**config.mk**
```make
export PLATFORM = ihp-sg13g2
export DESIGN_NAME = timer_tick_ctrl
export DESIGN_NICKNAME = d
export VERILOG_FILES = /design/src/rtl/timer_pkg.sv /design/src/rtl/timer_prescaler.sv /design/src/rtl/timer_tick_ctrl.sv
export SDC_FILE = /design/constraint.sdc
export NUM_CORES = 1
export LEC_CHECK = 0
export BUFFER_PORTS_ARGS = -buffer_cell sg13g2_buf_2
export CAP_MARGIN = 20
export CORE_AREA = 17 17 80 83
export DETAILED_ROUTE_END_ITERATION = 7
export DIE_AREA = 0 0 97 100
export MAX_ROUTING_LAYER = Metal4
export PLACE_DENSITY = 0.82
export SLEW_MARGIN = 0
export SYNTH_ARGS = -nofsm -noshare
export SYNTH_HDL_FRONTEND = slang
export SYNTH_SLANG_ARGS = --single-unit
```
**constraint.sdc**
```tcl
create_clock -name clk -period 1.2 [get_ports clk]
set_input_delay 0.12 -clock clk [delete_from_list [all_inputs] [get_ports clk]]
set_output_delay 0.12 -clock clk [all_outputs]
set_load 0.005 [all_outputs]
```
**src/rtl/timer_pkg.sv**
```systemverilog
// -----------------------------------------------------------------------------
// timer_pkg
//   Shared definitions for the timer path: the tick-controller FSM state type
//   and the terminal value of the downstream 4-bit counter.
// -----------------------------------------------------------------------------
package timer_pkg;

    // FSM state encoding, also exported on state_o.
    typedef enum logic [1:0] {
        IDLE = 2'd0,
        RUN  = 2'd1,
        HOLD = 2'd2,
        DONE = 2'd3
    } tmr_state_t;

    // Value at which the downstream counter asserts tc.
    localparam logic [3:0] CNT_MAX = 4'd15;

endpackage

```
**src/rtl/timer_prescaler.sv**
```systemverilog
// -----------------------------------------------------------------------------
// timer_prescaler
//   Loadable down-counter that divides clk into a tick every val+1 enabled
//   cycles. On reaching zero while enabled it reloads val and flags tick, so
//   a new val only takes effect at a reload and never cuts a period short.
//
// Ports
//   clk    in   1      system clock
//   clr_n  in   1      asynchronous active-low reset
//   load   in   1      load val immediately (wins over en)
//   en     in   1      count enable; low freezes the current value
//   val    in   PSC_W  reload value
//   tick   out  1      combinational: this enabled cycle is the last of a period
//   value  out  PSC_W  current count
// -----------------------------------------------------------------------------
module timer_prescaler #(
    parameter int PSC_W = 8
) (
    input  logic             clk,
    input  logic             clr_n,
    input  logic             load,
    input  logic             en,
    input  logic [PSC_W-1:0] val,
    output logic             tick,
    output logic [PSC_W-1:0] value
);

    logic [PSC_W-1:0] cnt_q;
    logic             at_zero;

    assign at_zero = (cnt_q == '0);

    always_ff @(posedge clk or negedge clr_n) begin
        if (!clr_n) begin
            cnt_q <= '0;
        end else if (load) begin
            cnt_q <= val;
        end else if (en) begin
            if (at_zero) begin
                cnt_q <= val;
            end else begin
                cnt_q <= cnt_q - PSC_W'(1);
            end
        end
    end

    // A load restarts the period, so it suppresses any tick in that cycle.
    assign tick  = en & ~load & at_zero;
    assign value = cnt_q;

endmodule

```
**src/rtl/timer_tick_ctrl.sv**
```systemverilog
// -----------------------------------------------------------------------------
// timer_tick_ctrl
//   Control stage in front of the 4-bit synchronous timer counter. Divides clk
//   by psc_val+1 into counter enable pulses, runs a start/pause/stop FSM in
//   one-shot or periodic mode, and raises a level interrupt on every counter
//   wrap, counting wraps that arrive while the interrupt is still pending.
//
// Ports
//   clk       in   1       system clock
//   clr_n     in   1       asynchronous active-low reset
//   start     in   1       pulse: begin / restart timing
//   stop      in   1       pulse: abort to IDLE (wins over start)
//   pause     in   1       level: freeze prescaler and counter while running
//   oneshot   in   1       1 = stop after first wrap; latched on start
//   psc_val   in   PSC_W   prescale reload value
//   cnt_tc    in   1       counter terminal count
//   cnt_en    out  1       counter enable, one-cycle tick pulse
//   cnt_clr   out  1       counter synchronous clear, one-cycle pulse
//   cnt_prs   out  1       counter preset, unused (tied 0)
//   irq       out  1       level interrupt, set on wrap, cleared by irq_ack
//   irq_ack   in   1       pulse: acknowledge irq
//   busy      out  1       high in RUN or HOLD
//   state_o   out  2       FSM state (IDLE=0 RUN=1 HOLD=2 DONE=3)
//   miss_cnt  out  MISS_W  saturating count of wraps while irq pending
// -----------------------------------------------------------------------------
module timer_tick_ctrl
    import timer_pkg::*;
#(
    parameter int PSC_W  = 8,
    parameter int MISS_W = 4
) (
    input  logic              clk,
    input  logic              clr_n,
    input  logic              start,
    input  logic              stop,
    input  logic              pause,
    input  logic              oneshot,
    input  logic [PSC_W-1:0]  psc_val,
    input  logic              cnt_tc,
    output logic              cnt_en,
    output logic              cnt_clr,
    output logic              cnt_prs,
    output logic              irq,
    input  logic              irq_ack,
    output logic              busy,
    output logic [1:0]        state_o,
    output logic [MISS_W-1:0] miss_cnt
);

    tmr_state_t       state_q;
    tmr_state_t       state_d;
    logic             oneshot_q;
    logic             oneshot_d;
    logic             cnt_en_d;
    logic             cnt_clr_d;
    logic             psc_load;
    logic             psc_en;
    logic             psc_tick;
    logic [PSC_W-1:0] psc_value_unused;
    logic             wrap;

    function automatic logic [MISS_W-1:0] sat_inc(input logic [MISS_W-1:0] v);
        return (&v) ? v : v + MISS_W'(1);
    endfunction

    timer_prescaler #(
        .PSC_W (PSC_W)
    ) u_psc (
        .clk   (clk),
        .clr_n (clr_n),
        .load  (psc_load),
        .en    (psc_en),
        .val   (psc_val),
        .tick  (psc_tick),
        .value (psc_value_unused)
    );

    // The counter rolls 15->0 on the edge where it is enabled at terminal count.
    assign wrap = cnt_en & cnt_tc;

    // Next-state and next-output decode. Priority: stop > start > wrap > pause.
    always_comb begin
        state_d   = state_q;
        oneshot_d = oneshot_q;
        psc_load  = 1'b0;
        psc_en    = 1'b0;
        cnt_en_d  = 1'b0;
        cnt_clr_d = 1'b0;

        if (stop) begin
            state_d = IDLE;
        end else if (start) begin
            state_d   = RUN;
            oneshot_d = oneshot;
            psc_load  = 1'b1;
            cnt_clr_d = 1'b1;
        end else begin
            case (state_q)
                RUN: begin
                    if (wrap && oneshot_q) begin
                        state_d = DONE;
                    end else begin
                        // pause acts on the very edge it is sampled, so the
                        // period stretches by exactly the cycles pause is high.
                        psc_en   = ~pause;
                        cnt_en_d = psc_tick;
                        if (pause) begin
                            state_d = HOLD;
                        end
                    end
                end
                HOLD: begin
                    psc_en   = ~pause;
                    cnt_en_d = psc_tick;
                    if (!pause) begin
                        state_d = RUN;
                    end
                end
                default: begin
                end
            endcase
        end
    end

    always_ff @(posedge clk or negedge clr_n) begin
        if (!clr_n) begin
            state_q   <= IDLE;
            oneshot_q <= 1'b0;
            cnt_en    <= 1'b0;
            cnt_clr   <= 1'b0;
        end else begin
            state_q   <= state_d;
            oneshot_q <= oneshot_d;
            cnt_en    <= cnt_en_d;
            cnt_clr   <= cnt_clr_d;
        end
    end

    // A wrap always wins over an ack landing in the same cycle; only a wrap
    // seen while irq is pending and not being acked counts as missed.
    always_ff @(posedge clk or negedge clr_n) begin
        if (!clr_n) begin
            irq      <= 1'b0;
            miss_cnt <= '0;
        end else if (wrap) begin
            irq <= 1'b1;
            if (irq && !irq_ack) begin
                miss_cnt <= sat_inc(miss_cnt);
            end
        end else if (irq_ack) begin
            irq <= 1'b0;
        end
    end

    assign cnt_prs = 1'b0;
    assign busy    = (state_q == RUN) || (state_q == HOLD);
    assign state_o = state_q;

endmodule

```
**ihp-sg13g2_excerpts/config.mk**
```make
# Some lines of ihp-sg13g2/config.mk
# The design's config.mk overrides what is set with ?=.
export DONT_USE_CELLS += \
sg13g2_lgcp_1 \
sg13g2_sighold \
sg13g2_slgcp_1 \
sg13g2_dfrbp_2
export MIN_ROUTING_LAYER    ?= Metal2
export MAX_ROUTING_LAYER    ?= Metal5
```
**ihp-sg13g2_excerpts/tech.lef**
```lef
# Some lines of ihp-sg13g2/lef/sg13g2_tech.lef
LAYER Metal1
  TYPE ROUTING ;
  DIRECTION HORIZONTAL ;
  PITCH 0.42 ;
  WIDTH 0.16 ;
END Metal1
LAYER Metal2
  TYPE ROUTING ;
  DIRECTION VERTICAL ;
  PITCH 0.48 ;
  WIDTH 0.20 ;
END Metal2
LAYER Metal3
  TYPE ROUTING ;
  DIRECTION HORIZONTAL ;
  PITCH 0.42 ;
  WIDTH 0.20 ;
END Metal3
LAYER Metal4
  TYPE ROUTING ;
  DIRECTION VERTICAL ;
  PITCH 0.48 ;
  WIDTH 0.20 ;
END Metal4
LAYER Metal5
  TYPE ROUTING ;
  DIRECTION HORIZONTAL ;
  PITCH 0.42 ;
  WIDTH 0.20 ;
END Metal5
# Some lines of ihp-sg13g2/lef/sg13g2_stdcell.lef
SITE CoreSite
  CLASS CORE ;
  SIZE 0.48 BY 3.78 ;
END CoreSite
```
**ihp-sg13g2_excerpts/setRC.tcl**
```tcl
# Some lines of ihp-sg13g2/setRC.tcl
# Resistance in kohm and capacitance in pF, per um of wire. Final timing uses extracted values instead.
set_layer_rc -layer Metal2 -resistance 2.53519E-03 -capacitance 1.69121E-04
set_layer_rc -layer Metal3 -resistance 1.54329E-03 -capacitance 1.82832E-04
set_layer_rc -layer Metal4 -resistance 6.31424E-04 -capacitance 1.66454E-04
set_layer_rc -layer Metal5 -resistance 6.84051E-04 -capacitance 8.57431E-05
set_wire_rc -signal -resistance 2.07259E-03 -capacitance 1.73072E-04
set_wire_rc -clock -resistance 2.48603E-03 -capacitance 1.44812E-04
```
**ihp-sg13g2_excerpts/cells.lib**
```liberty
/* Excerpt of the cell library that the flow read, with its values unchanged. Cells: for some kinds
   of gate, the type with the most instances after synthesis. Some cells of the worst setup path
   after synthesis are included. Some of that path's arcs have their delay table, with only the
   index points near the path's slews and loads. Where several tables fit an arc's edges, the
   slowest sets its delay; tables that set no delay on this path are left out. Further tables are
   examples, with their first few index points only. Everything else is left out. */
/* ihp-sg13g2/lib/sg13g2_stdcell_typ_1p20V_25C.lib */
library (sg13g2_stdcell_typ_1p20V_25C) {
  delay_model : table_lookup;
  capacitive_load_unit (1,pf);
  leakage_power_unit : "1pW";
  time_unit : "1ns";
  voltage_unit : "1V";
  nom_temperature : 25;
  nom_voltage : 1.2;
  operating_conditions (sg13g2_stdcell_typ_1p20V_25C) {
    process : 1;
    temperature : 25;
    voltage : 1.2;
  }
  power_lut_template (POWER_7x7ds1) {
    variable_1 : input_transition_time;
    variable_2 : total_output_net_capacitance;
  }
  lu_table_template (TIMING_DELAY_7x7ds1) {
    variable_1 : input_net_transition;
    variable_2 : total_output_net_capacitance;
  }
  power_lut_template (passive_POWER_7x1ds1) {
    variable_1 : input_transition_time;
  }
  cell (sg13g2_a21oi_1) {
    area : 9.072;
    pin (Y) {
      direction : "output";
      function : "!((A1*A2)+B1)";
      timing () {
        related_pin : "A1";
        timing_sense : negative_unate;
        timing_type : combinational;
        cell_fall (TIMING_DELAY_7x7ds1) {
          index_1 ("0.0186, 0.0966, 0.174");
          index_2 ("0.001, 0.0234");
          values ( \
            "0.0394872, 0.134277", \
            "0.0686326, 0.176287", \
            "0.0868663, 0.213236" \
          );
        }
      }
    }
    pin (A1) {
      direction : "input";
      capacitance : 0.00301392;
    }
    pin (A2) {
      direction : "input";
      capacitance : 0.00304949;
    }
    pin (B1) {
      direction : "input";
      capacitance : 0.00287829;
    }
  }
  cell (sg13g2_a221oi_1) {
    area : 14.5152;
    pin (Y) {
      direction : "output";
      function : "!((A1*A2)+(B1*B2)+C1)";
      timing () {
        related_pin : "B1";
        timing_sense : negative_unate;
        timing_type : combinational;
        when : "(A1 * !A2 * B2 * !C1)";
        cell_rise (TIMING_DELAY_7x7ds1) {
          index_1 ("0.0186, 0.0966, 0.174");
          index_2 ("0.001, 0.0234, 0.039");
          values ( \
            "0.0954356, 0.296232, 0.433787", \
            "0.122105, 0.32595, 0.464102", \
            "0.141586, 0.351917, 0.490416" \
          );
        }
      }
    }
    pin (A1) {
      direction : "input";
      capacitance : 0.00296655;
    }
    pin (A2) {
      direction : "input";
      capacitance : 0.00300247;
    }
    pin (B1) {
      direction : "input";
      capacitance : 0.00292453;
    }
    pin (B2) {
      direction : "input";
      capacitance : 0.00302059;
    }
    pin (C1) {
      direction : "input";
      capacitance : 0.0028559;
    }
  }
  cell (sg13g2_buf_2) {
    area : 9.072;
    pin (X) {
      direction : "output";
      function : "A";
      timing () {
        related_pin : "A";
        timing_sense : positive_unate;
        timing_type : combinational;
        cell_rise (TIMING_DELAY_7x7ds1) {
          index_1 ("0.0966, 0.174");
          index_2 ("0.001, 0.0468, 0.078");
          values ( \
            "0.0935084, 0.164723, 0.20844", \
            "0.117733, 0.190429, 0.234213" \
          );
        }
      }
    }
    pin (A) {
      direction : "input";
      capacitance : 0.00261926;
    }
  }
  cell (sg13g2_dfrbpq_1) {
    area : 48.9888;
    cell_leakage_power : 510.516;
    pin (Q) {
      direction : "output";
      function : "IQ";
      timing () {
        related_pin : "CLK";
        timing_sense : non_unate;
        timing_type : rising_edge;
        cell_rise (TIMING_DELAY_7x7ds1) {
          index_1 ("0.0186, 0.0966");
          index_2 ("0.0234, 0.039");
          values ( \
            "0.221556, 0.264872", \
            "0.259702, 0.303134" \
          );
        }
      }
    }
    pin (CLK) {
      direction : "input";
      capacitance : 0.00276968;
      internal_power () {
        rise_power (passive_POWER_7x1ds1) {
          index_1 ("0.0186, 0.0966, 0.174");
          values ( \
            "0.0110468, 0.0106605, 0.0106869" \
          );
        }
      }
    }
    pin (D) {
      direction : "input";
      capacitance : 0.00141962;
    }
    pin (RESET_B) {
      direction : "input";
      capacitance : 0.00508666;
    }
    ff (IQ,IQN) {
      clear : "RESET_B'";
      clocked_on : "CLK";
      next_state : "D";
    }
  }
  cell (sg13g2_inv_1) {
    area : 5.4432;
    cell_leakage_power : 63.0032;
    pin (Y) {
      direction : "output";
      function : "!(A)";
    }
    pin (A) {
      direction : "input";
      capacitance : 0.00286745;
    }
  }
  cell (sg13g2_nand2_1) {
    area : 7.2576;
    cell_leakage_power : 81.2456;
    pin (Y) {
      direction : "output";
      function : "!(A*B)";
      timing () {
        related_pin : "A";
        timing_sense : negative_unate;
        timing_type : combinational;
        cell_fall (TIMING_DELAY_7x7ds1) {
          index_1 ("0.0186, 0.0966, 0.174");
          index_2 ("0.001, 0.0234");
          values ( \
            "0.0301493, 0.124142", \
            "0.0529312, 0.165599", \
            "0.0657727, 0.201198" \
          );
        }
      }
    }
    pin (A) {
      direction : "input";
      capacitance : 0.00288593;
    }
    pin (B) {
      direction : "input";
      capacitance : 0.00297812;
    }
  }
  cell (sg13g2_nor2_1) {
    area : 7.2576;
    cell_leakage_power : 82.9235;
    pin (Y) {
      direction : "output";
      function : "!(A+B)";
    }
    pin (A) {
      direction : "input";
      capacitance : 0.00304068;
    }
    pin (B) {
      direction : "input";
      capacitance : 0.00291906;
    }
  }
  cell (sg13g2_nor2b_2) {
    area : 12.7008;
    pin (Y) {
      direction : "output";
      function : "!(A+!B_N)";
      timing () {
        related_pin : "B_N";
        timing_sense : positive_unate;
        timing_type : combinational;
        cell_rise (TIMING_DELAY_7x7ds1) {
          index_1 ("0.0966, 0.174");
          index_2 ("0.001, 0.0468");
          values ( \
            "0.116584, 0.252127", \
            "0.14183, 0.278166" \
          );
        }
      }
    }
    pin (A) {
      direction : "input";
      capacitance : 0.00567165;
    }
    pin (B_N) {
      direction : "input";
      capacitance : 0.00268047;
    }
  }
  cell (sg13g2_o21ai_1) {
    area : 9.072;
    cell_leakage_power : 126.64;
    pin (Y) {
      direction : "output";
      function : "!((A1+A2)*B1)";
      internal_power () {
        related_pin : "B1";
        rise_power (POWER_7x7ds1) {
          index_1 ("0.0186, 0.0966, 0.174");
          index_2 ("0.001, 0.0234");
          values ( \
            "0.00172614, 0.00224959", \
            "0.00156982, 0.00200902", \
            "0.00172095, 0.00186158" \
          );
        }
      }
    }
    pin (A1) {
      direction : "input";
      capacitance : 0.00337155;
    }
    pin (A2) {
      direction : "input";
      capacitance : 0.0033406;
    }
    pin (B1) {
      direction : "input";
      capacitance : 0.00320963;
    }
  }
}
```
== Use of the excerpt's cells after synthesis ==
{| class="wikitable"
|+ Instances and area
! cell !! number !! total area (um^2)
|-
| dfrbpq_1 || 18 || 881.8
|-
| o21ai_1 || 11 || 99.8
|-
| nand2_1 || 8 || 58.1
|-
| nor2_1 || 8 || 58.1
|-
| inv_1 || 8 || 43.5
|-
| a21oi_1 || 7 || 63.5
|-
| a221oi_1 || 2 || 29.0
|-
| nor2b_2 || 2 || 25.4
|-
| buf_2 || 1 || 9.1
|-
| types not in the excerpt (19) || 43 || 513.4
|-
| total || 108 || 1781.7
|}

== Slew, load and delay along the worst setup path after synthesis ==
OpenSTA, ideal clock, no wires.

* Path type: register -> register
* Clock arrival at the launching flip-flop: 0.0000 ns

{| class="wikitable"
|+ Arcs
! cell !! timing arc !! transitions !! input slew (ns) !! load (pF) !! cell delay (ns)
|-
| dfrbpq_1 || CLK to Q || rise to rise || 0.0000 || 0.0238 || 0.2135
|-
| nor2b_2 || B_N to Y || rise to rise || 0.1046 || 0.0083 || 0.1407
|-
| nand2_1 || A to Y || rise to fall || 0.0620 || 0.0029 || 0.0518
|-
| a221oi_1 || B1 to Y || fall to rise || 0.0376 || 0.0075 || 0.1604
|-
| buf_2 || A to X || rise to rise || 0.1623 || 0.0308 || 0.1613
|-
| a21oi_1 || A1 to Y || rise to fall || 0.0764 || 0.0026 || 0.0684
|-
| a21o_1 || B1 to X || fall to fall || 0.0460 || 0.0014 || 0.1028
|}

* Arrival time: 0.8990 ns
* Data required time: 1.0810 ns
* Setup slack: 0.1821 ns

==> flow_metrics.py <==
metrics = {
    "yosys": {
        "synth_top_area_frac": 0.495,
        "syn_inst": 108,
        "netlist_area_um2": 1780,
        "synth.net_count": 124,
        "synth_seq_cells": 18,
        "ys_types": 28,
        "synth_top_flop_cell": "dfrbpq_1",
        "yosys.area.top_type": "dfrbpq_1",
        "synth_warnings": 1,
        "ys_top_cells_by_count": "18 x dfrbpq_1, 11 x o21ai_1, 8 x inv_1, 8 x nand2_1, 8 x nor2_1",
        "yosysMostFrequentCell": "dfrbpq_1",
        "ys_seq_area_frac": 0.495,
        "synth_area_leaders": "dfrbpq_1 49%, mux2_1 6.1%, o21ai_1 5.6%",
        "syn_area_per_cell_um2": 16.5,
    },
    "detailed_routing": {
        "route.metal3.wl_mm": 1.60,
        "wl_metal4_um": 60,
        "drc": 0,
        "ant_nets": 0,
        "wl_per_cell_um": 22.4,
        "wl_metal2_mm": 1.64,
        "wirelength_mm": 3.30,
        "firstDrtPassIters": 4,
        "dr_total_vias": 874,
        "top_layer": "Metal4",
        "drt_iter0_drc": 31,
        "viasPerCell": 5.95,
    },
    "critical_path": {
        "cp_slowest_cell": "dfrbpq_2",
        "ff2ff_setup_slack_ns": 0.10,
        "crit_fanout": 8,
        "critPathRequiredTime_ns": 1.28,
        "cp-end-kind": "register",
        "start_kind": "register",
        "criticalPathCategory": "register to register",
        "path_cells": "nor2b_2 -> nand2_1 -> a221oi_1 -> buf_2 -> buf_1 -> a21oi_1 -> a21o_1",
        "worstPathArrival_ns": 1.18,
        "cp_slowest_stage_delay_ns": 0.22,
    },
    "sta": {
        "fin_crit_ns": 1.10,
        "final.setup_skew_ns": 0.00748,
        "hold_violations": 0,
        "setup_viol": 0,
        "drv_fanout": 0,
        "rsz0062_at_grt": "no",
        "postLayoutSetupSlackWorst_ns": 0.103,
        "worst_pin_slew_ns": 0.213,
        "relSlewSlack": 0.915,
        "fin_crit_sh": 0.914,
        "max_freq_mhz": 911,
        "tns_ns": 0,
        "slew_viol_final": 0,
    },
    "floorplanning": {
        "taps": 0,
        "die_w_um": 97,
        "die_y_um": 100,
        "num_rows": 16,
        "dieArea_um2": 9700,
        "core_um2": 3770,
        "start_util": 0.472,
        "pin_count": 27,
    },
    "global_route": {
        "grt_max_degree": 9,
        "overflow": 0,
        "grt_antenna_before_repair": 0,
        "grt_util_all_layers": 0.0744,
        "grt_pass1_vias": 952,
        "grt_pass1_wl_mm": 5.49,
    },
    "clock_network": {
        "cts_tree": "done",
        "root_buffer": "buf_2",
        "clk_transition_reported_paths_ns": 0.06,
        "cts_sinks": 18,
        "insertion_delay_ns": 0.19,
        "htreeDepth": 2,
        "cts_max_path_buffers": 2,
        "cts_setup_buffers": 0,
        "cts_made_buffers": 5,
    },
    "pwr": {
        "peakVddDrop_uv": 3410,
        "p_leak_uw": 0.114,
        "power_uw": 1370,
        "powerDensity_nw_per_um2": 648,
    },
    "cells_and_area": {
        "drive_gt1_frac": 0.265,
        "num_antenna_cells": 0,
        "areaGrowthSynthToFinish_pct": 18.5,
        "nets": 163,
    },
    "place": {
        "port-buffer-count": 25,
        "pre_cts_slack_ns": 0.0870,
        "dp_hpwl_mm": 2.61,
        "gp_congestion": 0.621,
    },
    "worst_hold_path": {
        "hold_class": "primary input to register",
    },
    "run": {
        "maxCapViolCount": 0,
    },
    "status": {
        "status": "finished, final reports clean",
    },
}
## critical path, delay by kind of cell, from the launching register on
kind,cells,cell delay (ns)
compound gates,3,0.32
buf+inv,2,0.26
flops,1,0.22
simple gates,2,0.19
## worst paths after layout
check                      startpoint        endpoint  depth (start not counted)
setup / recovery           state_o[0]  u_psc.value[1]                          7
hold / removal             psc_val[7]  u_psc.value[7]                          3
setup reg to reg           state_o[0]  u_psc.value[1]                          7
hold reg to reg                   irq             irq                          2
max in group asynchronous       clr_n     miss_cnt[0]                          2
min in group asynchronous       clr_n  u_psc.value[2]                          1
## layout by cell type (no fill, tap or decap)
cell | Yosys | routed
and2_1 | 3 | 3
nor2b_2 | 2 | 2
dfrbpq_1 | 18 | 16
a22oi_1 | 2 | 2
buf_1 | 1 | 9
nand3_1 | 4 | 4
a21oi_2 | 2 | 2
nor2_1 | 8 | 8
nor4_2 | 1 | 1
o21ai_1 | 11 | 11
inv_1 | 8 | 10
buf_2 | 1 | 31
or2_1 | 3 | 3
and3_1 | 1 | 1
mux2_1 | 6 | 6
nand2b_1 | 3 | 3
dfrbpq_2 | 0 | 2
and2_2 | 1 | 1
a21oi_1 | 7 | 7
nor2b_1 | 1 | 1
a221oi_1 | 2 | 2
nand3b_1 | 2 | 2
nor4_1 | 2 | 2
nand2_1 | 8 | 8
and4_1 | 1 | 1
nor3_1 | 3 | 3
tielo | 1 | 1
a21o_1 | 5 | 5
## routing by layer
metal	vias up	track usage
Metal5	-	-
Metal4	0	0
Metal3	16	0.0893
Metal2	392	0.128
Metal1	466	-
## kinds of logic after synthesis
group	count (synthesis)	share of synthesized area
flip-flops	18	0.495
multiplexers	6	0.0611
AND/OR/NAND/NOR	43	0.226
other	1	0.00407
buffers and inverters	11	0.0418
AO/OA/AOI/OAI	29	0.172
## flip-flops by register name (all words and copies together) (netlist names)
signal,cells
u_psc.value,8
irq,1
oneshot_q,1
miss_cnt,4
state_o,2
cnt_en,1
cnt_clr,1
## per-stage QoR
| stage | util | area, µm² | hold slack (ns) | std cells |
|---|---|---|---|---|
| floorplan | - | 1780 | 0.173 | 108 |
| global placement | 0.544 | 2050 | 0.295 | 140 |
| detailed placement | 0.544 | 2050 | 0.298 | 140 |
| CTS | 0.559 | 2110 | 0.0884 | 147 |
| global route | 0.560 | 2110 | 0.0766 | 147 |
| finish | 0.560 | 2110 | 0.0921 | 147 |
## repair_timing
item                       CTS  global route
hold buffers                 0             0
gates resized for setup      0             2
setup endpoints to repair    0             4
## report_power, final
part	switching, µW	internal, µW
sequential	52.5	904
clock	131	87.8
combinational	97.1	96.3
## final cells by class
| type | count | area, µm² |
|---|---|---|
| Fill cell | 210 | 1660 |
| Inverter | 8 | 43.5 |
| Sequential cell | 18 | 885 |
| Clock buffer | 5 | 45.4 |
| Multi-Input combinational cell | 78 | 818 |
| Clock inverter | 2 | 10.9 |
| Tie cell | 1 | 7.26 |
| Timing Repair Buffer | 35 | 301 |
(Power assumes the default switching activity.)
